The PDK used here is ASAP7 with modified .lib files: the timing, capacitance and power values were changed, while the .lef, .gds and wire RC files are unchanged. All results below are for the modified .lib, and differ from what the original PDK gives.

--- src/rtl/dense_layer_mac_if.sv ---
// Bundle of the layer's start/result handshake and its external weight-ROM port.
// The master is the upstream/ROM side; the slave is the layer itself.
interface dense_layer_mac_if #(
   parameter int NEURON_NB = 10,
   parameter int INPUT_NB  = 32,
   parameter int WIDTH     = 8
);
   localparam int AW = (NEURON_NB * INPUT_NB > 1) ? $clog2(NEURON_NB * INPUT_NB) : 1;

   logic                      enable;
   logic signed [WIDTH-1:0]   in_data  [0:INPUT_NB-1];
   logic signed [2*WIDTH-1:0] bias     [0:NEURON_NB-1];
   logic [AW-1:0]             weight_addr;
   logic signed [WIDTH-1:0]   weight_data;
   logic signed [2*WIDTH-1:0] out_data [0:NEURON_NB-1];
   logic                      busy;
   logic                      layer_done;

   modport master (
      output enable, in_data, bias, weight_data,
      input  weight_addr, out_data, busy, layer_done
   );

   modport slave (
      input  enable, in_data, bias, weight_data,
      output weight_addr, out_data, busy, layer_done
   );
endinterface

--- src/rtl/dense_layer_mac.sv ---
// Time-multiplexed fully connected layer: one multiplier, one neuron per INPUT_NB+1 cycles,
// weights streamed from a synchronous ROM with one cycle of read latency.
module dense_layer_mac #(
   parameter int NEURON_NB = 10,
   parameter int INPUT_NB  = 32,
   parameter int WIDTH     = 8,
   parameter int RELU      = 0
) (
   input logic clk,
   input logic reset,
   dense_layer_mac_if.slave lyr
);
   localparam int OW    = 2 * WIDTH;
   localparam int ACC_W = OW + $clog2(INPUT_NB + 1) + 1;
   localparam int CW    = $clog2(INPUT_NB + 1);
   localparam int IW    = (INPUT_NB > 1) ? $clog2(INPUT_NB) : 1;
   localparam int NW    = (NEURON_NB > 1) ? $clog2(NEURON_NB) : 1;
   localparam int AW    = (NEURON_NB * INPUT_NB > 1) ? $clog2(NEURON_NB * INPUT_NB) : 1;

   localparam logic [1:0] S_IDLE = 2'd0;
   localparam logic [1:0] S_RUN  = 2'd1;
   localparam logic [1:0] S_DONE = 2'd2;

   logic [1:0]              r_state;
   logic [CW-1:0]           r_c;
   logic [NW-1:0]           r_n;
   logic [AW-1:0]           r_addr;
   logic signed [ACC_W-1:0] r_acc;
   logic signed [OW-1:0]    r_out [0:NEURON_NB-1];
   logic                    r_busy;
   logic                    r_done;

   logic [IW-1:0]           w_idx;
   logic signed [OW-1:0]    w_x;
   logic signed [OW-1:0]    w_w;
   logic signed [OW-1:0]    w_prod;
   logic signed [ACC_W-1:0] w_sum;
   logic signed [ACC_W-1:0] w_bias_ext;
   logic signed [OW-1:0]    w_result;

   function automatic logic signed [OW-1:0] sat(input logic signed [ACC_W-1:0] v);
      if (v[ACC_W-1:OW-1] == {(ACC_W-OW+1){v[ACC_W-1]}})
         return v[OW-1:0];
      else if (v[ACC_W-1])
         return {1'b1, {(OW-1){1'b0}}};
      else
         return {1'b0, {(OW-1){1'b1}}};
   endfunction

   function automatic logic signed [OW-1:0] relu(input logic signed [OW-1:0] v);
      if (RELU != 0 && v[OW-1])
         return '0;
      return v;
   endfunction

   // Phase c consumes the ROM word addressed during phase c-1, paired with in_data[c-1].
   assign w_idx      = (r_c == '0) ? '0 : IW'(r_c - CW'(1));
   assign w_x        = $signed({{WIDTH{lyr.in_data[w_idx][WIDTH-1]}}, lyr.in_data[w_idx]});
   assign w_w        = $signed({{WIDTH{lyr.weight_data[WIDTH-1]}}, lyr.weight_data});
   assign w_prod     = w_x * w_w;
   assign w_sum      = r_acc + $signed({{(ACC_W-OW){w_prod[OW-1]}}, w_prod});
   assign w_bias_ext = $signed({{(ACC_W-OW){lyr.bias[r_n][OW-1]}}, lyr.bias[r_n]});
   assign w_result   = relu(sat(w_sum));

   always_ff @(posedge clk) begin
      if (reset) begin
         r_state <= S_IDLE;
         r_c     <= '0;
         r_n     <= '0;
         r_addr  <= '0;
         r_acc   <= '0;
         r_busy  <= 1'b0;
         r_done  <= 1'b0;
         for (int i = 0; i < NEURON_NB; i++)
            r_out[i] <= '0;
      end else begin
         case (r_state)
            S_IDLE, S_DONE: begin
               if (lyr.enable) begin
                  r_state <= S_RUN;
                  r_busy  <= 1'b1;
                  r_done  <= 1'b0;
                  r_c     <= '0;
                  r_n     <= '0;
                  r_addr  <= '0;
               end
            end
            S_RUN: begin
               if (r_c == CW'(INPUT_NB)) begin
                  r_out[r_n] <= w_result;
                  r_c        <= '0;
                  if (r_n == NW'(NEURON_NB - 1)) begin
                     r_state <= S_DONE;
                     r_busy  <= 1'b0;
                     r_done  <= 1'b1;
                     r_n     <= '0;
                     r_addr  <= '0;
                  end else begin
                     r_n    <= r_n + NW'(1);
                     r_addr <= r_addr + AW'(1);
                  end
               end else begin
                  r_acc <= (r_c == '0) ? w_bias_ext : w_sum;
                  r_c   <= r_c + CW'(1);
                  // Address stops at the neuron's last weight while the drain phase consumes it.
                  if (r_c < CW'(INPUT_NB - 1))
                     r_addr <= r_addr + AW'(1);
               end
            end
            default: r_state <= S_IDLE;
         endcase
      end
   end

   assign lyr.weight_addr = r_addr;
   assign lyr.out_data    = r_out;
   assign lyr.busy        = r_busy;
   assign lyr.layer_done  = r_done;
endmodule

--- src/flat_wrapper.sv ---
// flat-port wrapper written by rule: the top's interface ports become plain ports
module dense_layer_mac_flat 
#(
   parameter int NEURON_NB = 10,
   parameter int INPUT_NB  = 32,
   parameter int WIDTH     = 8,
   parameter int RELU      = 0
)
  (clk, reset, lyr_enable, lyr_in_data, lyr_bias, lyr_weight_data, lyr_weight_addr, lyr_out_data, lyr_busy, lyr_layer_done);
  dense_layer_mac_if #(.NEURON_NB(NEURON_NB), .INPUT_NB(INPUT_NB), .WIDTH(WIDTH)) lyr_i ();
  input logic clk;
  input logic reset;
  input wire logic [$bits(lyr_i.enable)-1:0] lyr_enable;
  input wire logic [$bits(lyr_i.in_data)-1:0] lyr_in_data;
  input wire logic [$bits(lyr_i.bias)-1:0] lyr_bias;
  input wire logic [$bits(lyr_i.weight_data)-1:0] lyr_weight_data;
  output wire logic [$bits(lyr_i.weight_addr)-1:0] lyr_weight_addr;
  output wire logic [$bits(lyr_i.out_data)-1:0] lyr_out_data;
  output wire logic [$bits(lyr_i.busy)-1:0] lyr_busy;
  output wire logic [$bits(lyr_i.layer_done)-1:0] lyr_layer_done;
  assign lyr_i.enable = lyr_enable;
  assign lyr_i.in_data = {>>{lyr_in_data}};
  assign lyr_i.bias = {>>{lyr_bias}};
  assign lyr_i.weight_data = lyr_weight_data;
  assign lyr_weight_addr = lyr_i.weight_addr;
  assign lyr_out_data = {>>{lyr_i.out_data}};
  assign lyr_busy = lyr_i.busy;
  assign lyr_layer_done = lyr_i.layer_done;
  dense_layer_mac #(.NEURON_NB(NEURON_NB), .INPUT_NB(INPUT_NB), .WIDTH(WIDTH), .RELU(RELU)) u_core (.clk(clk), .reset(reset), .lyr(lyr_i));
endmodule
--- config.mk ---
export PLATFORM = asap7
export DESIGN_NAME = dense_layer_mac_flat
export DESIGN_NICKNAME = d
export VERILOG_FILES = /design/src/rtl/dense_layer_mac_if.sv /design/src/rtl/dense_layer_mac.sv /design/src/flat_wrapper.sv
export SDC_FILE = /design/constraint.sdc
export NUM_CORES = 1
export LEC_CHECK = 0
export BUFFER_PORTS_ARGS = -buffer_cell BUFx2_ASAP7_75t_R
export CORE_MARGIN = 1
export CORE_UTILIZATION = 59
export CORNER = TC
export CTS_BUF_LIST = BUFx4_ASAP7_75t_R BUFx8_ASAP7_75t_R BUFx16f_ASAP7_75t_R
export DETAILED_ROUTE_END_ITERATION = 6
export HOLD_SLACK_MARGIN = 8.0
export PLACE_DENSITY = 0.95
export SETUP_SLACK_MARGIN = 20.0
export SLEW_MARGIN = 10
export SYNTH_ARGS = -nofsm -noshare
export SYNTH_HDL_FRONTEND = slang
export SYNTH_SLANG_ARGS = --single-unit
export TC_NLDM_LIB_FILES = /design/modified/asap7sc7p5t_AO_RVT_TT_nldm_211120.lib /design/modified/asap7sc7p5t_INVBUF_RVT_TT_nldm_220122.lib /design/modified/asap7sc7p5t_OA_RVT_TT_nldm_211120.lib /design/modified/asap7sc7p5t_SIMPLE_RVT_TT_nldm_211120.lib /design/modified/asap7sc7p5t_SEQ_RVT_TT_nldm_220123.lib
--- constraint.sdc ---
# times in ps, capacitances in fF
create_clock -name clk -period 1610 [get_ports clk]
set_input_delay 161 -clock clk [delete_from_list [all_inputs] [get_ports clk]]
set_output_delay 161 -clock clk [all_outputs]
set_load 1 [all_outputs]
--- asap7_excerpts/config.mk ---
# Some lines of asap7/config.mk
# A value set with ?= is a default, which the design's own settings replace.
export DONT_USE_CELLS          = *x1p*_ASAP7* *xp*_ASAP7*
export DONT_USE_CELLS          += SDF* ICG*
export IO_PLACER_H             ?= M4
export IO_PLACER_V             ?= M5
export PLACE_DENSITY ?= 0.60
export MIN_ROUTING_LAYER       ?= M2
export MIN_CLK_ROUTING_LAYER   ?= M4
export MAX_ROUTING_LAYER       ?= M7
--- asap7_excerpts/tech.lef ---
# Some lines of asap7/lef/asap7_tech_1x_201209.lef
LAYER M1
  TYPE ROUTING ;
  DIRECTION VERTICAL ;
  PITCH 0.036 ;
  WIDTH 0.018 ;
END M1
LAYER M2
  TYPE ROUTING ;
  DIRECTION HORIZONTAL ;
  WIDTH 0.018 ;
  PITCH 0.045 0.036 ;
END M2
LAYER M3
  TYPE ROUTING ;
  DIRECTION VERTICAL ;
  PITCH 0.036 ;
  WIDTH 0.018 ;
END M3
LAYER M4
  TYPE ROUTING ;
  DIRECTION HORIZONTAL ;
  PITCH 0.048 ;
  WIDTH 0.024 ;
END M4
LAYER M5
  TYPE ROUTING ;
  DIRECTION VERTICAL ;
  PITCH 0.048 ;
  WIDTH 0.024 ;
END M5
LAYER M6
  TYPE ROUTING ;
  DIRECTION HORIZONTAL ;
  PITCH 0.064 ;
  WIDTH 0.032 ;
END M6
LAYER M7
  TYPE ROUTING ;
  DIRECTION VERTICAL ;
  PITCH 0.064 ;
  WIDTH 0.032 ;
  TYPE ROUTING ;
  DIRECTION VERTICAL ;
END M7
# Some lines of asap7/lef/asap7sc7p5t_28_R_1x_220121a.lef
SITE asap7sc7p5t
  CLASS CORE ;
  SIZE 0.054 BY 0.270 ;
END asap7sc7p5t
--- asap7_excerpts/setRC.tcl ---
# Some lines of asap7/setRC.tcl
# kohm/um and fF/um, for estimates until the routed wires are extracted.
set_layer_rc -layer M2 -resistance 4.62311E-02 -capacitance 1.84542E-01
set_layer_rc -layer M3 -resistance 3.63251E-02 -capacitance 1.53955E-01
set_layer_rc -layer M4 -resistance 2.03083E-02 -capacitance 1.89434E-01
set_layer_rc -layer M5 -resistance 1.93005E-02 -capacitance 1.71593E-01
set_layer_rc -layer M6 -resistance 1.18619E-02 -capacitance 1.76146E-01
set_layer_rc -layer M7 -resistance 1.25311E-02 -capacitance 1.47030E-01
set_wire_rc -signal -resistance 3.23151E-02 -capacitance 1.73323E-01
set_wire_rc -clock -resistance 5.13971E-02 -capacitance 1.44549E-01
--- asap7_excerpts/modified/cells.lib ---
/* modified .lib (not the original values) */
/* Excerpt of the modified library that the flow read. Cells: for some kinds of gate, the type with
   the most total area after synthesis (run 1). It also covers part of the worst setup path after
   synthesis (run 1). Delay tables are given for some arcs of that path, cut to the rows and columns
   near its slews and loads. Where several tables fit an arc's edges, the slowest sets its delay;
   tables that set no delay on this path are left out. Further tables are examples, with their first
   few index points only. Units and nominal conditions, the same in each file, are given once. Other
   cells, attributes and tables are omitted. */
/* /design/modified/asap7sc7p5t_AO_RVT_TT_nldm_211120.lib (modified) */
library (asap7sc7p5t_AO_RVT_TT_nldm_211120) {
  delay_model : table_lookup;
  capacitive_load_unit (1,ff);
  leakage_power_unit : "1pW";
  time_unit : "1ps";
  voltage_unit : "1V";
  input_threshold_pct_fall : 50;
  input_threshold_pct_rise : 50;
  nom_voltage : 0.7;
  output_threshold_pct_fall : 50;
  output_threshold_pct_rise : 50;
  slew_lower_threshold_pct_fall : 10;
  slew_lower_threshold_pct_rise : 10;
  slew_upper_threshold_pct_fall : 90;
  slew_upper_threshold_pct_rise : 90;
  lu_table_template (delay_template_7x7_x1) {
    variable_1 : input_net_transition;
    variable_2 : total_output_net_capacitance;
  }
  power_lut_template (power_template_7x7_x1) {
    variable_1 : input_transition_time;
    variable_2 : total_output_net_capacitance;
  }
  cell (AO21x1_ASAP7_75t_R) {
    area : 0.08748;
    leakage_power () {
      value : 207.479;
    }
    pin (Y) {
      direction : output;
      function : "(A1 * A2) + (B)";
      internal_power () {
        related_pin : "B";
        when : "(!A1 * !A2)";
        rise_power (power_template_7x7_x1) {
          index_1 ("5, 10, 20");
          index_2 ("0.72, 1.44, 2.88");
          values ( \
            "0.111179, 0.115639, 0.11929", \
            "0.106603, 0.110811, 0.114596", \
            "0.10212, 0.105666, 0.110442" \
          );
        }
      }
    }
    pin (A1) {
      direction : input;
      capacitance : 0.44482;
    }
    pin (A2) {
      direction : input;
      capacitance : 0.456016;
    }
    pin (B) {
      direction : input;
      capacitance : 0.45659;
    }
  }
  cell (AO32x1_ASAP7_75t_R) {
    area : 0.11664;
    pin (Y) {
      direction : output;
      function : "(A1 * A2 * A3) + (B1 * B2)";
      timing () {
        related_pin : "A1";
        timing_sense : positive_unate;
        timing_type : combinational;
        when : "(A2 * A3 * B1 * !B2)";
        cell_rise (delay_template_7x7_x1) {
          index_1 ("5, 10");
          index_2 ("1.44, 2.88");
          values ( \
            "25.013, 31.2474", \
            "26.3189, 32.551" \
          );
        }
      }
    }
    pin (A1) {
      direction : input;
      capacitance : 0.401919;
    }
    pin (A2) {
      direction : input;
      capacitance : 0.333498;
    }
    pin (A3) {
      direction : input;
      capacitance : 0.372262;
    }
    pin (B1) {
      direction : input;
      capacitance : 0.354441;
    }
    pin (B2) {
      direction : input;
      capacitance : 0.320906;
    }
  }
}
/* /design/modified/asap7sc7p5t_INVBUF_RVT_TT_nldm_220122.lib (modified) */
library (asap7sc7p5t_INVBUF_RVT_TT_nldm_211120) {
  lu_table_template (delay_template_7x7_x1) {
    variable_1 : input_net_transition;
    variable_2 : total_output_net_capacitance;
  }
  cell (BUFx2_ASAP7_75t_R) {
    area : 0.0729;
    leakage_power () {
      value : 289.223;
    }
    pin (Y) {
      direction : output;
      function : "A";
    }
    pin (A) {
      direction : input;
      capacitance : 0.411395;
    }
  }
  cell (BUFx5_ASAP7_75t_R) {
    area : 0.11664;
    pin (Y) {
      direction : output;
      function : "A";
      timing () {
        related_pin : "A";
        timing_sense : positive_unate;
        timing_type : combinational;
        cell_fall (delay_template_7x7_x1) {
          index_1 ("10, 20, 40, 80");
          index_2 ("5.76, 11.52");
          values ( \
            "22.303, 26.2803", \
            "25.4008, 29.3783", \
            "31.234, 35.2092", \
            "40.5099, 44.7326" \
          );
        }
      }
    }
    pin (A) {
      direction : input;
      capacitance : 0.484944;
    }
  }
  cell (INVx1_ASAP7_75t_R) {
    area : 0.04374;
    leakage_power () {
      value : 78.7846;
    }
    pin (Y) {
      direction : output;
      function : "!A";
      timing () {
        related_pin : "A";
        timing_sense : negative_unate;
        timing_type : combinational;
        cell_rise (delay_template_7x7_x1) {
          index_1 ("5, 10, 20");
          index_2 ("0.72, 1.44, 2.88");
          values ( \
            "4.62779, 6.59364, 10.4356", \
            "5.82857, 7.78265, 11.5996", \
            "7.76744, 10.23, 14.1803" \
          );
        }
      }
    }
    pin (A) {
      direction : input;
      capacitance : 0.489743;
    }
  }
}
/* /design/modified/asap7sc7p5t_OA_RVT_TT_nldm_211120.lib (modified) */
library (asap7sc7p5t_OA_RVT_TT_nldm_211120) {
  lu_table_template (delay_template_7x7_x1) {
    variable_1 : input_net_transition;
    variable_2 : total_output_net_capacitance;
  }
  cell (OA211x2_ASAP7_75t_R) {
    area : 0.11664;
    leakage_power () {
      value : 226.578;
    }
    pin (Y) {
      direction : output;
      function : "(A1 * B * C) + (A2 * B * C)";
    }
    pin (A1) {
      direction : input;
      capacitance : 0.429521;
    }
    pin (A2) {
      direction : input;
      capacitance : 0.454879;
    }
    pin (B) {
      direction : input;
      capacitance : 0.346555;
    }
    pin (C) {
      direction : input;
      capacitance : 0.35592;
    }
  }
  cell (OA31x2_ASAP7_75t_R) {
    area : 0.2187;
    pin (Y) {
      direction : output;
      function : "(A1 * B1) + (A2 * B1) + (A3 * B1)";
      timing () {
        related_pin : "A1";
        timing_sense : positive_unate;
        timing_type : combinational;
        cell_rise (delay_template_7x7_x1) {
          index_1 ("10, 20, 40");
          index_2 ("1.44, 2.88");
          values ( \
            "24.1889, 27.5145", \
            "26.7353, 30.0647", \
            "32.1575, 35.4729" \
          );
        }
      }
    }
    pin (A1) {
      direction : input;
      capacitance : 0.775945;
    }
    pin (A2) {
      direction : input;
      capacitance : 0.779959;
    }
    pin (A3) {
      direction : input;
      capacitance : 0.936003;
    }
    pin (B1) {
      direction : input;
      capacitance : 0.441584;
    }
  }
}
/* /design/modified/asap7sc7p5t_SIMPLE_RVT_TT_nldm_211120.lib (modified) */
library (asap7sc7p5t_SIMPLE_RVT_TT_nldm_211120) {
  lu_table_template (delay_template_7x7_x1) {
    variable_1 : input_net_transition;
    variable_2 : total_output_net_capacitance;
  }
  power_lut_template (power_template_7x7_x1) {
    variable_1 : input_transition_time;
    variable_2 : total_output_net_capacitance;
  }
  cell (AND2x2_ASAP7_75t_R) {
    area : 0.08748;
    leakage_power () {
      value : 426.89;
    }
    pin (Y) {
      direction : output;
      function : "(A * B)";
      timing () {
        related_pin : "B";
        timing_sense : positive_unate;
        timing_type : combinational;
        cell_fall (delay_template_7x7_x1) {
          index_1 ("5, 10, 20");
          index_2 ("1.44, 2.88");
          values ( \
            "10.6443, 12.3772", \
            "11.5908, 13.3333", \
            "13.6486, 15.3798" \
          );
        }
      }
      internal_power () {
        related_pin : "B";
        rise_power (power_template_7x7_x1) {
          index_1 ("5, 10");
          index_2 ("1.44, 2.88");
          values ( \
            "0.295914, 0.309311", \
            "0.290198, 0.303448" \
          );
        }
      }
    }
    pin (A) {
      direction : input;
      capacitance : 0.463993;
    }
    pin (B) {
      direction : input;
      capacitance : 0.505269;
    }
  }
  cell (FAx1_ASAP7_75t_R) {
    area : 0.20412;
    leakage_power () {
      value : 443.475;
    }
    pin (CON) {
      direction : output;
      function : "(!A * !B) + (!A * !CI) + (!B * !CI)";
      timing () {
        related_pin : "A";
        timing_sense : negative_unate;
        timing_type : combinational;
        cell_rise (delay_template_7x7_x1) {
          index_1 ("5, 10, 20");
          index_2 ("0.72, 1.44, 2.88");
          values ( \
            "10.2975, 13.3183, 19.3267", \
            "11.1553, 14.2048, 20.2059", \
            "12.6901, 15.7359, 21.7608" \
          );
        }
      }
    }
    pin (SN) {
      direction : output;
      function : "(A * B * !CI) + (A * !B * CI) + (!A * B * CI) + (!A * !B * !CI)";
    }
    pin (A) {
      direction : input;
      capacitance : 1.31541;
    }
    pin (B) {
      direction : input;
      capacitance : 1.43763;
    }
    pin (CI) {
      direction : input;
      capacitance : 1.07601;
    }
  }
  cell (NAND2x1_ASAP7_75t_R) {
    area : 0.08748;
    leakage_power () {
      value : 200.718;
    }
    pin (Y) {
      direction : output;
      function : "(!A) + (!B)";
      timing () {
        related_pin : "A";
        timing_sense : negative_unate;
        timing_type : combinational;
        cell_rise (delay_template_7x7_x1) {
          index_1 ("5, 10, 20");
          index_2 ("0.72, 1.44");
          values ( \
            "9.02808, 11.6069", \
            "10.5205, 13.184", \
            "13.7031, 16.3164" \
          );
        }
      }
    }
    pin (A) {
      direction : input;
      capacitance : 0.930772;
    }
    pin (B) {
      direction : input;
      capacitance : 0.930911;
    }
  }
  cell (NOR2x1_ASAP7_75t_R) {
    area : 0.08748;
    leakage_power () {
      value : 180.538;
    }
    pin (Y) {
      direction : output;
      function : "(!A * !B)";
      timing () {
        related_pin : "A";
        timing_sense : negative_unate;
        timing_type : combinational;
        cell_rise (delay_template_7x7_x1) {
          index_1 ("5, 10");
          index_2 ("0.72, 1.44");
          values ( \
            "7.50189, 9.76969", \
            "8.71725, 11.003" \
          );
        }
      }
    }
    pin (A) {
      direction : input;
      capacitance : 0.801088;
    }
    pin (B) {
      direction : input;
      capacitance : 0.813744;
    }
  }
  cell (OR2x2_ASAP7_75t_R) {
    area : 0.08748;
    pin (Y) {
      direction : output;
      function : "(A) + (B)";
      timing () {
        related_pin : "A";
        timing_sense : positive_unate;
        timing_type : combinational;
        cell_fall (delay_template_7x7_x1) {
          index_1 ("5, 10, 20");
          index_2 ("1.44, 2.88");
          values ( \
            "18.1676, 20.8459", \
            "19.2399, 21.9102", \
            "21.2701, 23.9421" \
          );
        }
      }
    }
    pin (A) {
      direction : input;
      capacitance : 0.354702;
    }
    pin (B) {
      direction : input;
      capacitance : 0.364535;
    }
  }
  cell (OR3x1_ASAP7_75t_R) {
    area : 0.08748;
    leakage_power () {
      value : 198.561;
    }
    pin (Y) {
      direction : output;
      function : "(A) + (B) + (C)";
    }
    pin (A) {
      direction : input;
      capacitance : 0.414056;
    }
    pin (B) {
      direction : input;
      capacitance : 0.387143;
    }
    pin (C) {
      direction : input;
      capacitance : 0.387344;
    }
  }
  cell (XNOR2x1_ASAP7_75t_R) {
    area : 0.17496;
    pin (Y) {
      direction : output;
      function : "(A * B) + (!A * !B)";
      timing () {
        related_pin : "B";
        timing_sense : positive_unate;
        timing_type : combinational;
        when : "A";
        cell_rise (delay_template_7x7_x1) {
          index_1 ("10, 20");
          index_2 ("2.88, 5.76");
          values ( \
            "20.6506, 25.5835", \
            "22.4511, 27.3835" \
          );
        }
      }
    }
    pin (A) {
      direction : input;
      capacitance : 1.15487;
    }
    pin (B) {
      direction : input;
      capacitance : 1.15243;
    }
  }
  cell (XNOR2x2_ASAP7_75t_R) {
    area : 0.16038;
    leakage_power () {
      value : 475.439;
    }
    pin (Y) {
      direction : output;
      function : "(A * B) + (!A * !B)";
    }
    pin (A) {
      direction : input;
      capacitance : 0.739218;
    }
    pin (B) {
      direction : input;
      capacitance : 0.714664;
    }
  }
}
/* /design/modified/asap7sc7p5t_SEQ_RVT_TT_nldm_220123.lib (modified) */
library (asap7sc7p5t_SEQ_RVT_TT_nldm_220123) {
  lu_table_template (delay_template_7x7) {
    variable_1 : input_net_transition;
    variable_2 : total_output_net_capacitance;
  }
  power_lut_template (passive_power_template_7x1) {
    variable_1 : input_transition_time;
  }
  cell (DFFHQNx1_ASAP7_75t_R) {
    area : 0.2916;
    leakage_power () {
      value : 514.611;
    }
    pin (QN) {
      direction : output;
      function : "IQN";
      timing () {
        related_pin : "CLK";
        timing_sense : non_unate;
        timing_type : rising_edge;
        cell_fall (delay_template_7x7) {
          index_1 ("5, 10");
          index_2 ("1.44, 2.88");
          values ( \
            "46.0725, 53.6399", \
            "47.6535, 55.2216" \
          );
        }
      }
    }
    pin (CLK) {
      direction : input;
      capacitance : 0.370294;
      internal_power () {
        when : "(!D * !QN)";
        fall_power (passive_power_template_7x1) {
          index_1 ("5, 10");
          values ( \
            "0.849279, 0.844199" \
          );
        }
      }
    }
    pin (D) {
      direction : input;
      capacitance : 0.435881;
    }
    ff (IQN,IQNN) {
      clocked_on : "CLK";
      next_state : "!D";
    }
  }
}
Results with the modified .lib:
# Yosys cells after proc, flatten, opt, wreduce, memory -nomap -nowiden
# Cells that the tools add are included.
[op_classes]
mul = 1
muxes = 37
shifts = 0
n_reduce_logical = 12
order_cmp = 4
add_sub_neg = 5
eq_ne = 9
bitwise_logic = 3
n_div = 0
[op_table]
columns = ["operator", "n"]
rows = [
  ["160-bit bitwise mux", 1],
  ["16-bit two-way mux", 5],
  ["16-bit binary-select mux with 4-bit select", 1],
  ["16-bit demux with 4-bit select", 1],
  ["8-bit binary-select mux with 5-bit select", 1],
  ["9-bit two-way mux", 4],
  ["23-bit by 16-bit adder with 23-bit output", 1],
  ["23-bit two-way mux", 1],
  ["9-bit one-hot mux with 2 select lines", 1],
  ["8-bit by 8-bit multiplier with 16-bit output", 1],
  ["8-bit two-way mux", 2],
  ["4-bit two-way mux", 3],
  ["6-bit two-way mux", 2],
  ["6-bit one-hot mux with 2 select lines", 1],
  ["9-bit by 1-bit adder with 9-bit output (second input constant)", 1],
  ["3-bit AND reduction", 3],
  ["4-bit one-hot mux with 2 select lines", 1],
  ["7-bit == test", 1],
  ["6-bit by 1-bit adder with 6-bit output (second input constant)", 1],
  ["6-bit == test (second input constant)", 1],
  ["6-bit greater-or-equal comparator (second input constant)", 1],
  ["6-bit logical NOT", 1],
  ["6-bit by 5-bit < comparator with 1-bit output (second input constant)", 1],
  ["1-bit two-way mux", 6],
  ["23 further kinds", 29],
]
[word_totals]
mem_count = 0
ff_bits = 206
output_inout_bits = 171
ramBits = 0
mem_bits_ro = 0
in_bits = 427
latchBits = 0

# Logic depth before layout (Yosys ltp)
# Gate-level depths: netlist (run 1).
[depth]
ltp_word = 11
ltp_mapped = 44
depth_no_buf = 34

# Worst setup path after synthesis (run 1)
# No wires, ideal clock.
[synth_path]
path_type = "flip-flop to flip-flop"
start = "reg u_core.r_c[0]"
end = "reg u_core.r_out, in the netlist u_core.lyr.out_data[10]"
setup_time_ps = 19.3
path_slack_ps = 695.1
required_time_ps = 1590.7
synth_period_minus_slack_ps = 914.9
path_stages_with_launch = 43
arrival_time_ps = 895.6
path_buffers = 10
cell_sequence = "DFFHQNx1 > BUFx4f > BUFx2 > OR2x2 > BUFx2 > OA21x2 > BUFx2 > BUFx2 > BUFx2 > BUFx2 > BUFx2 > AND2x2 > AO221x1 > OA211x2 > OR3x1 > AO21x1 > AND2x2 > NAND2x1 > [7 not listed] > FAx1 > INVx1 > AO32x1 > AO22x1 > OAI21x1 > NOR2x1 > AOI22x1 > OA21x2 > OR4x1 > AO32x1 > OA211x2 > OA31x2 > XNOR2x1 > OAI21x1 > BUFx5 > OA21x2 > BUFx6f > OAI22x1"
[synth_between]
elab_chain_len = 11
[synth_lines]
columns = ["element", "line_no", "rtl"]
rows = [
  ["start: declaration", "dense_layer_mac.sv:25", "logic [CW-1:0] r_c;"],
  ["start signal: assignment", "dense_layer_mac.sv:104", "r_c <= r_c + CW'(1);"],
  ["5-bit by 1-bit subtractor with 5-bit output or 6-bit logical NOT (tied branches)", "dense_layer_mac.sv:57", "assign w_idx = (r_c == '0) ? '0 : IW'(r_c - CW'(1));"],
  ["5-bit two-way mux", "dense_layer_mac.sv:57", ""],
  ["5-bit NOT with 6-bit output (implied by the code)", "dense_layer_mac.sv:58", "assign w_x = $signed({{WIDTH{lyr.in_data[w_idx][WIDTH-1]}}, lyr.in_data[w_idx]});"],
  ["8-bit binary-select mux with 5-bit select", "dense_layer_mac.sv:58", ""],
  ["8-bit two-way mux (implied by the code) (2 in series)", "dense_layer_mac.sv:58", ""],
  ["8-bit by 8-bit multiplier with 16-bit output", "dense_layer_mac.sv:60", "assign w_prod = w_x * w_w;"],
  ["23-bit by 16-bit adder with 23-bit output", "dense_layer_mac.sv:61", "assign w_sum = r_acc + $signed({{(ACC_W-OW){w_prod[OW-1]}}, w_prod});"],
  ["7-bit == test or 16-bit two-way mux (tied branches)", "dense_layer_mac.sv:42, dense_layer_mac.sv:44", ""],
  ["16-bit two-way mux", "dense_layer_mac.sv:42", "if (v[ACC_W-1:OW-1] == {(ACC_W-OW+1){v[ACC_W-1]}})"],
  ["160-bit bitwise mux", "dense_layer_mac.sv:90", "r_out[r_n] <= w_result;"],
  ["end signal: indexed assignment", "dense_layer_mac.sv:90", ""],
  ["end: declaration", "dense_layer_mac.sv:29", "logic signed [OW-1:0] r_out [0:NEURON_NB-1];"],
]
# Several ways; a longest one is shown, not always the timed one. The select of a mux whose other input is x is not followed.
# A chain may end at the register's enable or synchronous reset.

# Final worst setup path (run 1)
[layout_path]
start = "reg u_core.r_c[0]"
end = "reg u_core.r_out, in the netlist u_core.lyr.out_data[44]"
# Same word-level chain as after synthesis.

# The excerpt's cells in the synthesized netlist (run 1)
[synth_cell_usage]
columns = ["cell_type", "n", "total_area_um2"]
rows = [
  ["DFFHQNx1", 206, 60.070],
  ["AO21x1", 281, 24.582],
  ["AND2x2", 254, 22.220],
  ["OA211x2", 139, 16.213],
  ["BUFx2", 189, 13.778],
  ["FAx1", 67, 13.676],
  ["INVx1", 299, 13.078],
  ["XNOR2x2", 65, 10.425],
  ["OR3x1", 101, 8.835],
  ["NAND2x1", 86, 7.523],
  ["OR2x2", 52, 4.549],
  ["NOR2x1", 51, 4.461],
  ["OA31x2", 7, 1.531],
  ["AO32x1", 3, 0.350],
  ["XNOR2x1", 1, 0.175],
  ["BUFx5", 1, 0.117],
  ["other types (27)", 551, 66.747],
  ["all cells", 2353, 268.330],
]

# Worst setup path after synthesis (run 1), arc by arc
# No wires, ideal clock.
[synth_path_start]
path_type = "flip-flop to flip-flop"
launch_clock_arrival_ps = 0.0
[synth_path_arcs]
columns = ["cell_type", "pins", "edges", "input_slew_ps", "load_cap_fF", "arc_delay_ps", "out_arrival_ps"]
rows = [
  ["DFFHQNx1", "CLK->QN", "rise->fall", 0.0, 2.73, 51.3, 51.3],
  ["BUFx4f", "A->Y", "fall->fall", 30.9, 5.82, 24.4, 75.7],
  ["BUFx2", "A->Y", "fall->fall", 12.4, 4.36, 22.2, 97.9],
  ["OR2x2", "A->Y", "fall->fall", 15.9, 2.26, 22.0, 119.9],
  ["BUFx2", "A->Y", "fall->fall", 10.9, 3.57, 20.6, 140.5],
  ["OA21x2", "B->Y", "fall->fall", 13.7, 2.48, 18.4, 158.9],
  ["BUFx2", "A->Y", "fall->fall", 12.3, 4.81, 22.9, 181.8],
  ["BUFx2", "A->Y", "fall->fall", 17.1, 4.91, 24.4, 206.2],
  ["BUFx2", "A->Y", "fall->fall", 17.4, 4.96, 24.6, 230.9],
  ["BUFx2", "A->Y", "fall->fall", 17.5, 4.81, 24.4, 255.3],
  ["BUFx2", "A->Y", "fall->fall", 17.1, 4.66, 24.1, 279.4],
  ["AND2x2", "B->Y", "fall->fall", 16.7, 0.39, 11.7, 291.1],
  ["[20 not listed]", "-", "-", "-", "-", "-", "-"],
  ["AOI22x1", "A2->Y", "fall->rise", 12.8, 0.50, 12.3, 670.3],
  ["OA21x2", "B->Y", "rise->rise", 14.6, 1.54, 20.1, 690.5],
  ["OR4x1", "C->Y", "rise->rise", 10.5, 0.40, 11.7, 702.2],
  ["AO32x1", "A1->Y", "rise->rise", 5.9, 1.90, 27.2, 729.4],
  ["OA211x2", "A1->Y", "rise->rise", 22.6, 2.30, 28.0, 757.4],
  ["OA31x2", "A1->Y", "rise->rise", 15.0, 1.14, 24.8, 782.2],
  ["XNOR2x1", "B->Y", "rise->rise", 10.2, 3.35, 21.5, 803.7],
  ["OAI21x1", "B->Y", "rise->fall", 28.5, 2.97, 18.3, 822.0],
  ["BUFx5", "A->Y", "fall->fall", 22.5, 9.20, 28.5, 850.5],
  ["OA21x2", "B->Y", "fall->fall", 16.2, 0.93, 16.5, 867.0],
  ["BUFx6f", "A->Y", "fall->fall", 8.0, 8.86, 17.6, 884.6],
  ["OAI22x1", "B2->Y", "fall->rise", 12.2, 0.44, 11.0, 895.6],
]
[synth_path_end]
arrival_time_ps = 895.6
required_time_ps = 1590.7
path_slack_ps = 695.1

Results with the modified .lib:
==> impl_results.md, run 1 <==
* First-pass GRT wire length at 11,700 um
* FF-to-FF setup slack at 473 ps
* Setup CP Type: reg -> reg
* Die Span Y at 23.3 um
* Setup TNS at 0 ps
* Io pins at 598
* WP data required at 1658 ps
* Synth Instances at 2,353
* Leakage at 568 nW
* DRC Markers at 0
* Final Non-Filler Cells at 2,930
* Worst slew pin tran at 288 ps
* R2R cell count at 32
* Post-Syn Nets at 2,847
* DR pass1 iterations at 4
* Hold Path Cell Cnt at 1
* Simple-gate share of the synthesized area at 20.9%
* Clock slew at reported path FFs at 13 ps
* Worst Path Max Fanout at 104
* FF+latch area at 60.1 sq um
* Fill count at 1,975
* Detailed placer's ending HPWL at 6250 um
* Post-CTS Setup Inserts at 0
* Fmax at 879 MHz
* Max-slew violations at 0
* Final nets at 3,263
* # rows at 78
* Final worst-path cycle share at 70.6%
* Mapped Avg Cell Area at 0.114 sq um
* DR iter-0 viols at 814
* Crit path max-delay cell type: NAND2x1
* Final Wtd Congestion at 0.620
* Sequential share of the synthesized area at 22.4%
* Num CTS Buffers at 13
* Slew headroom at 9.97%
* H-Tree Depth at 1
* Worst-Skew Late Latency at 61 ps
* Main combinational cell family by area after synthesis: compound AO/OA/AOI/OAI gates
* Post_cts resized at 0
* Xor/xnor cell area share of the yosys netlist at 5.56%
* Setup Skew at 5.24 ps
* Total wire length at 7880 um
* Worst EP arrival at 1185 ps
* Multi-input logic area at 180 sq um
* Average wire per standard cell at 2.69 um
* Critical Path Start Type: flop
* Max-Cap Viols at 0
* M4 wire len at 1330 um
* M3 Wirelength at 3820 um
* Ys Warns at 1
* Endpoints failing hold at 0
* Vias in the first global route at 22,100
* Compound-gate portion of the synthesized area at 34.8%
* Share of layout cells above drive strength 1 at 49.2%
* Vias/cell at 8.24
* DRT antenna net count at 0
* Cell Area, Synth at 268 sq um
* CTS Buffer Depth at 3
* Outcome: finished, final reports clean
* Final setup fails at 0
* Die width at 23.3 um
* Post-synth ARST share at 0%
* Core box area at 448 sq um
* Fraction of the mapped netlist area in adder cells at 5.78%
* CP peak stage delay at 99 ps
* Seq cells post-synth at 206
* Starting Density at 59.9%
* Gr usage total at 16.7%
* Vias post-DR at 24,100
* Placed Cells incl. Taps at 2,908
* CTS tree: done
* Die area at 544 sq um
* Area Overhead vs Synth at 14.3%
* Hold WC Path Type: reg -> reg
* Dominant synthesized flop cell: DFFHQNx1
* Port Buffer Count at 597
* RSZ-0062 raised after global routing: false
* M2 WL at 2250 um
* Maximum VDD drop at 2.92 mV
* Gr ovfl total at 0
* Largest net degree at the start of global routing at 108
* Power per cell area at 3320 mW/mm^2
* Worst Setup End Kind: flop
* Hold-fix buffers at CTS at 0
* Clk sinks at 206
* CTS root buf: BUFx8
* Antenna diodes at 0
* Yosys cell types at 43
* Fin crit period at 1137 ps
==> per-layer routing <==
layer / track usage, % / up-vias / part of all wire, %
M7: 0 / - / 0
M1: - / 8707 / -
M6: 0 / 0 / 0.063
M3: 34.3 / 2462 / 48
M2: 35.0 / 12500 / 29
M5: 5.08 / 4 / 6.0
M4: 7.05 / 442 / 17
==> synthesized netlist by cell type (all sizes together) (11+ instances only) <==
cell type | count | area [sq um]
DFFHQN | 206 | 60.1
OR4 | 20 | 2.04
OR3 | 101 | 8.84
NOR2 | 51 | 4.46
OAI21 | 35 | 4.08
FA | 67 | 13.7
XNOR2 | 66 | 10.6
BUF | 205 | 15.5
NAND2 | 86 | 7.52
INV | 299 | 13.1
OAI22 | 11 | 1.60
OR2 | 52 | 4.55
AND2 | 254 | 22.2
AOI21 | 99 | 11.5
OA211 | 139 | 16.2
MAJ | 14 | 1.84
XOR2 | 27 | 4.33
AO21 | 281 | 24.6
AO221 | 69 | 10.1
OA21 | 155 | 15.8
AND3 | 38 | 3.32
==> critical path, delay by kind of cell (launching register included) <==
family / cells / cell delay [ps]
fa+ha+maj: 3 / 95
flops: 1 / 43
buf+inv: 4 / 106
simple gates: 6 / 193
compound gates: 15 / 457
xor+xnor: 4 / 139
==> layout by cell type (no fill, tap or decap), types with 7 or more instances in the layout <==
master	instances
AND2x2	254
AND3x1	38
AND4x1	10
AO21x1	281
AO221x1	69
AO222x2	7
AOI21x1	99
BUFx16f	10
BUFx2	597
BUFx3	7
DFFHQNx1	205
FAx1	67
INVx1	299
MAJx2	14
NAND2x1	86
NOR2x1	51
OA211x2	139
OA21x2	155
OA31x2	7
OAI21x1	35
OAI22x1	11
OR2x2	52
OR3x1	101
OR4x1	20
XNOR2x2	65
XOR2x2	27
==> flip-flops by register name, indices dropped and copies added, names as in the netlist <==
register	count
u_core.lyr.out_data	160
u_core.r_acc	23
u_core.lyr.weight_addr	9
u_core.r_c	6
u_core.r_n	4
u_core.r_state	2
u_core.lyr.busy	1
u_core.lyr.layer_done	1
==> power by group <==
group          internal, mW  switching, mW
logic                 0.338          0.325
registers             0.232        0.00354
clock network        0.0757         0.0438
==> cell type report <==
cell class                      instances  area share (%)
Tap cell                              156            1.48
Multi-Input combinational cell       1643            58.6
Sequential cell                       206            19.6
Inverter                              299            4.26
Clock inverter                          2           0.143
Timing Repair Buffer                  606            14.6
Clock buffer                           18            1.41
==> per-stage QoR <==
| step | power (mW) | cell area [sq um] | worst slack (ps) | util, % | hold WS [ps] |
|---|---|---|---|---|---|
| after detailed placement | 0.894 | 302 | 517 | 67.3 | 44.8 |
| after floorplan | 0.842 | 268 | 695 | - | 42.8 |
| after global placement | 0.883 | 302 | 550 | 67.3 | 44.7 |
| final | 1.02 | 307 | 473 | 68.5 | 45.2 |
| after CTS | 1.01 | 306 | 515 | 68.3 | 44.8 |
| after global routing | 1.04 | 307 | 446 | 68.5 | 45.6 |
==> kinds of logic (layout without fill, tap and decap cells) <==
logic type      count (synthesis)  after routing
simple gates                  626            626
flops                         206            206
compound gates                843            843
xor+xnor                       93             93
buf+inv                       504            925
fa+ha+maj                      81             81
==> worst paths after layout <==
path,start,to
hold reg to reg,u_core.lyr.out_data[10],u_core.lyr.out_data[10]
hold / removal,u_core.lyr.out_data[10],u_core.lyr.out_data[10]
setup / recovery,u_core.r_c[0],u_core.lyr.out_data[44]
setup reg to reg,u_core.r_c[0],u_core.lyr.out_data[44]
Power figures use the tool's default switching activity.
==> run 2: changes to the inputs <==
--- a/config.mk
+++ b/config.mk
@@ -7,7 +7,7 @@
 export LEC_CHECK = 0
 export BUFFER_PORTS_ARGS = -buffer_cell BUFx2_ASAP7_75t_R
 export CORE_MARGIN = 1
-export CORE_UTILIZATION = 59
+export CORE_UTILIZATION = 55
 export CORNER = TC
 export CTS_BUF_LIST = BUFx4_ASAP7_75t_R BUFx8_ASAP7_75t_R BUFx16f_ASAP7_75t_R
 export DETAILED_ROUTE_END_ITERATION = 6
==> constraint.sdc (replaced) <==
# times in ps, capacitances in fF
create_clock -name clk -period 1180 [get_ports clk]
set_input_delay 118 -clock clk [delete_from_list [all_inputs] [get_ports clk]]
set_output_delay 118 -clock clk [all_outputs]
set_load 1 [all_outputs]
Results with the modified .lib:
==> impl_results.md, run 2 (same netlist as run 1, synthesis figures left out) <==
* Core box area at 482 sq um
* Io pins at 598
* Setup TNS at 0 ps
* Setup Skew at 6.24 ps
* Worst hold slack at 44.9 ps
* Area Overhead vs Synth at 14.4%
* Detailed placer's ending HPWL at 6340 um
* Clk sinks at 206
* Critical Path Start Type: flop
* CTS root buf: BUFx8
* Fmax at 926 MHz
* M2 WL at 2240 um
* Worst Setup End Kind: flop
* Hold WC Path Type: reg -> reg
* CP peak stage delay at 80 ps
* Placed cell areas at 302 sq um
* Setup CP Type: reg -> reg
* Starting Density at 55.7%
* Vias post-DR at 24,000
* Share of layout cells above drive strength 1 at 49.3%
* Crit path max-delay cell type: DFFHQNx1
* Fill count at 2,157
* Commonest non-fill, non-tap cell in the layout: BUFx2
* Dpl ws at 140 ps
* Overall power at 1.40 mW
* Antenna diodes at 0
* Vias in the first global route at 22,500
* Final setup fails at 0
* Worst-Skew Late Latency at 64 ps
* M3 Wirelength at 3900 um
* Switch Pwr at 0.514 mW
* Top delay family on crit path: compound AO/OA/AOI/OAI gates
* Highest Signal Layer: M5
* CTS Buffer Depth at 3
* FF+latch area at 60.1 sq um
* First-pass GRT wire length at 12,000 um
* Worst Path Max Fanout at 88
* Hold-fix buffers at CTS at 0
* Clock slew at reported path FFs at 14 ps
* Post_cts resized at 0
* RSZ-0062 raised after global routing: false
* Clock group share of total power at 11.9%
* DRT antenna net count at 0
* Die area at 580 sq um
* Slew headroom at 27.4%
* Switching share of total power at 36.8%
* Final worst-path cycle share at 91.6%
* Fin crit period at 1080 ps
* Final nets at 3,265
* Leakage at 568 nW
* Gate power share at 65.0%
* Vias/cell at 8.16
* H-Tree Depth at 1
* DR pass1 iterations at 7
* Sequential power share at 23.1%
* Final Wtd Congestion at 0.621
* Power per cell area at 4550 mW/mm^2
* Post-CTS Setup Inserts at 0
* Die width at 24.1 um
* Final WS setup at 99.7 ps
* Total wire length at 7950 um
* Max-slew violations at 0
* Largest net degree at the start of global routing at 97
* Die Span Y at 24.1 um
* Worst EP arrival at 1129 ps
* CTS tree: done
* DR iter-0 viols at 826
* Num CTS Buffers at 13
* Worst slew pin tran at 232 ps
* Pint at 0.883 mW
* Commonest cells after routing, fill and taps aside: BUFx2, INVx1, AO21x1, AND2x2, DFFHQNx1
* Multi-input logic area at 180 sq um
* Maximum VDD drop at 4.98 mV
* Endpoints failing hold at 0
* Average wire per standard cell at 2.70 um
* M4 wire len at 1290 um
* Port Buffer Count at 597
* Buffers & Inverters on Critical Path at 3
* WP data required at 1228 ps
* Max-Cap Viols at 0
* Gr ovfl total at 0
* DRC Markers at 0
* # rows at 81
* Gr usage total at 15.8%
* Outcome: finished, final reports clean
* Fin area at 307 sq um
* Max reg flops at 160
[run 2: cell count changes in the layout (fill, tap and decap cells not counted), sizes merged]
cell and change:
BUF +2, INV +2, CKINVDC -1
[run 2: metal layers]
layer / track usage (%) / vias to the layer above
M1: - / 8712
M6: 0 / 0
M2: 31.7 / 12400
M3: 33.1 / 2374
M4: 6.63 / 451
M7: 0 / -
M5: 5.82 / 0
[run 2: final timing paths]
| kind | start | endpoint | slack, ps | depth (start not counted) |
|---|---|---|---|---|
| max | u_core.r_c[2] | u_core.lyr.out_data[142] | 100 | 31 |
| min | u_core.lyr.out_data[0] | u_core.lyr.out_data[0] | 45 | 1 |
| max reg2reg | u_core.r_c[2] | u_core.lyr.out_data[142] | 100 | 31 |
| min reg2reg | u_core.lyr.out_data[0] | u_core.lyr.out_data[0] | 45 | 1 |
[run 2: area by class of cell]
cell class	count	area share, %
Clock buffer	18	1.43
Timing Repair Buffer	608	14.5
Sequential cell	206	19.6
Inverter	299	4.26
Clock inverter	3	0.119
Tap cell	162	1.54
Multi-Input combinational cell	1643	58.5
[run 2: per-stage QoR]
| step | utilization, % | std cells |
|---|---|---|
| 2_1_floorplan | - | 2353 |
| 3_3_place_gp | 62.7 | 2918 |
| 3_5_place_dp | 62.7 | 2918 |
| 4_1_cts | 63.7 | 2939 |
| 5_1_grt | 63.7 | 2939 |
| 6_report | 63.7 | 2939 |
[run 2: power groups by stage]
| stage | clock network (mW) | registers, mW | logic [mW] |
|---|---|---|---|
| 3_3_place_gp | 0 | 0.330 | 0.884 |
| 4_1_cts | 0.165 | 0.323 | 0.900 |
| 6_report | 0.166 | 0.322 | 0.909 |
| 5_1_grt | 0.170 | 0.322 | 0.936 |
| 3_5_place_dp | 0 | 0.330 | 0.899 |
| 2_1_floorplan | 0 | 0.327 | 0.822 |
==> run 3: changes to the inputs <==
--- a/config.mk
+++ b/config.mk
@@ -7,12 +7,13 @@
 export LEC_CHECK = 0
 export BUFFER_PORTS_ARGS = -buffer_cell BUFx2_ASAP7_75t_R
 export CORE_MARGIN = 1
-export CORE_UTILIZATION = 55
+export CORE_UTILIZATION = 45
 export CORNER = TC
 export CTS_BUF_LIST = BUFx4_ASAP7_75t_R BUFx8_ASAP7_75t_R BUFx16f_ASAP7_75t_R
 export DETAILED_ROUTE_END_ITERATION = 6
 export HOLD_SLACK_MARGIN = 8.0
-export PLACE_DENSITY = 0.95
+export MAX_ROUTING_LAYER = M5
+export PLACE_DENSITY = 0.82
 export SETUP_SLACK_MARGIN = 20.0
 export SLEW_MARGIN = 10
 export SYNTH_ARGS = -nofsm -noshare
Results with the modified .lib:
==> impl_results.md, run 3 (same netlist as run 1, synthesis figures left out) <==
* Outcome: finished, final reports clean
* Final worst-path cycle share at 91.2%
* Max-slew violations at 0
* Slew headroom at 22.7%
* Endpoints failing hold at 0
* Max reg flops at 160
* WP data required at 1229 ps
* Clk sinks at 206
* Leakage at 569 nW
* Gr usage total at 16.9%
* Fin crit period at 1076 ps
* Vias post-DR at 23,700
* Average wire per standard cell at 2.66 um
* Hold endpoint: u_core.lyr.out_data[7]
* Commonest cells after routing, fill and taps aside: BUFx2, INVx1, AO21x1, AND2x2, DFFHQNx1
* Gr ovfl total at 0
* Final WS setup at 104 ps
* Final Wtd Congestion at 0.690
* DR iter-0 viols at 717
* Overall power at 1.41 mW
* Hold Path Cell Cnt at 1
* Area Overhead vs Synth at 14.9%
* Die width at 26.4 um
* Power per cell area at 4580 mW/mm^2
* Switch Pwr at 0.522 mW
* Clock group share of total power at 12.6%
* Maximum VDD drop at 5.65 mV
* FF-to-FF setup slack at 104 ps
* Worst Path Max Fanout at 80
* Pint at 0.890 mW
* CTS Buffer Depth at 3
* Die Span Y at 26.4 um
* # rows at 90
* Fill count at 2,930
* Vias in the first global route at 22,000
* Dpl ws at 131 ps
* CTS root buf: BUFx8
* Share of layout cells above drive strength 1 at 49.3%
* Setup Skew at 5.80 ps
* First-pass GRT wire length at 11,900 um
* RSZ-0062 raised after global routing: false
* Worst EP arrival at 1125 ps
* Max-Cap Viols at 0
* Post_cts resized at 0
* CP peak stage delay at 79 ps
* DR pass1 iterations at 4
* Num CTS Buffers at 14
* Final nets at 3,266
* Detailed placer's ending HPWL at 6330 um
* Fmax at 930 MHz
* Commonest non-fill, non-tap cell in the layout: BUFx2
* Worst slew pin tran at 247 ps
* Die area at 698 sq um
* Setup CP Type: reg -> reg
* Worst Setup End Kind: flop
* Gate power share at 64.7%
* Hold WC Path Type: reg -> reg
* Clock slew at reported path FFs at 13 ps
* Final setup fails at 0
* Hold-fix buffers at CTS at 0
* DRT antenna net count at 0
* H-Tree Depth at 1
* Sequential power share at 22.8%
* Total wire length at 7890 um
* Antenna diodes at 0
* Core box area at 592 sq um
* Worst r2r dst: u_core.lyr.out_data[157]
* Port Buffer Count at 597
* Largest net degree at the start of global routing at 85
* Worst r2r src: u_core.r_c[0]
* Starting Density at 45.3%
* Vias/cell at 8.01
* CTS tree: done
* Io pins at 598
* Worst hold slack at 45.3 ps
* Hold_sp: u_core.lyr.out_data[7]
* Crit path max-delay cell type: NAND2x1
* DRC Markers at 0
* Post-CTS Setup Inserts at 0
* R2R cell count at 31
* Switching share of total power at 36.9%
* Setup TNS at 0 ps
* Critical Path Start Type: flop
* Worst-Skew Late Latency at 63 ps
==> run 3: stage by stage <==
stage | util (%) | std cells | cell area [sq um]
after floorplan | - | 2353 | 268
final | 52.1 | 2960 | 308
after detailed placement | 51.1 | 2936 | 303
after CTS | 52.1 | 2960 | 308
after global routing | 52.1 | 2960 | 308
after global placement | 51.1 | 2936 | 303
==> run 3: final cells by class <==
type	count	area, sq um	share of cell area (%)
Multi-Input combinational cell	1643	180	58.3
Sequential cell	206	60.1	19.5
Timing Repair Buffer	608	44.5	14.5
Inverter	299	13.1	4.24
Tap cell	180	5.25	1.70
Clock buffer	16	4.55	1.48
Clock inverter	8	1.04	0.336
==> run 3: power groups by stage <==
stage	logic [mW]	clock network [mW]	registers, mW
5_1_grt	0.940	0.183	0.322
3_3_place_gp	0.890	0	0.330
6_report	0.914	0.177	0.322
4_1_cts	0.906	0.176	0.323
2_1_floorplan	0.822	0	0.327
3_5_place_dp	0.905	0	0.330
==> run 3: routing by layer <==
layer,routed length [um],track usage [%],vias to the layer above
M7,0,-,-
M6,0,-,0
M4,1110,4.34,398
M3,3840,27.1,2163
M1,-,-,8716
M2,2570,28.4,12400
M5,372,3.36,0
==> run 3: worst max-delay path by stage <==
stage               cells after the start  slack, ps                  endpoint          start
CTS                                    32        132  u_core.lyr.out_data[109]  u_core.r_c[2]
finish                                 31        104  u_core.lyr.out_data[157]  u_core.r_c[0]
global placement                       32        156   u_core.lyr.out_data[29]  u_core.r_c[2]
floorplan                              42        265   u_core.lyr.out_data[10]  u_core.r_c[0]
global route                           31         73   u_core.lyr.out_data[61]  u_core.r_c[0]
detailed placement                     31        131  u_core.lyr.out_data[109]  u_core.r_c[0]
==> run 3: worst max-delay path, delay by kind of cell (launching register included) <==
kind / cells / cell delay (ps)
AOI/OAI and AO/OA: 15 / 484
xor gates and xnor gates: 4 / 139
adders and majority gates: 3 / 89
buffers and inverters: 3 / 63
DFF: 1 / 74
and+or+nand+nor: 6 / 172
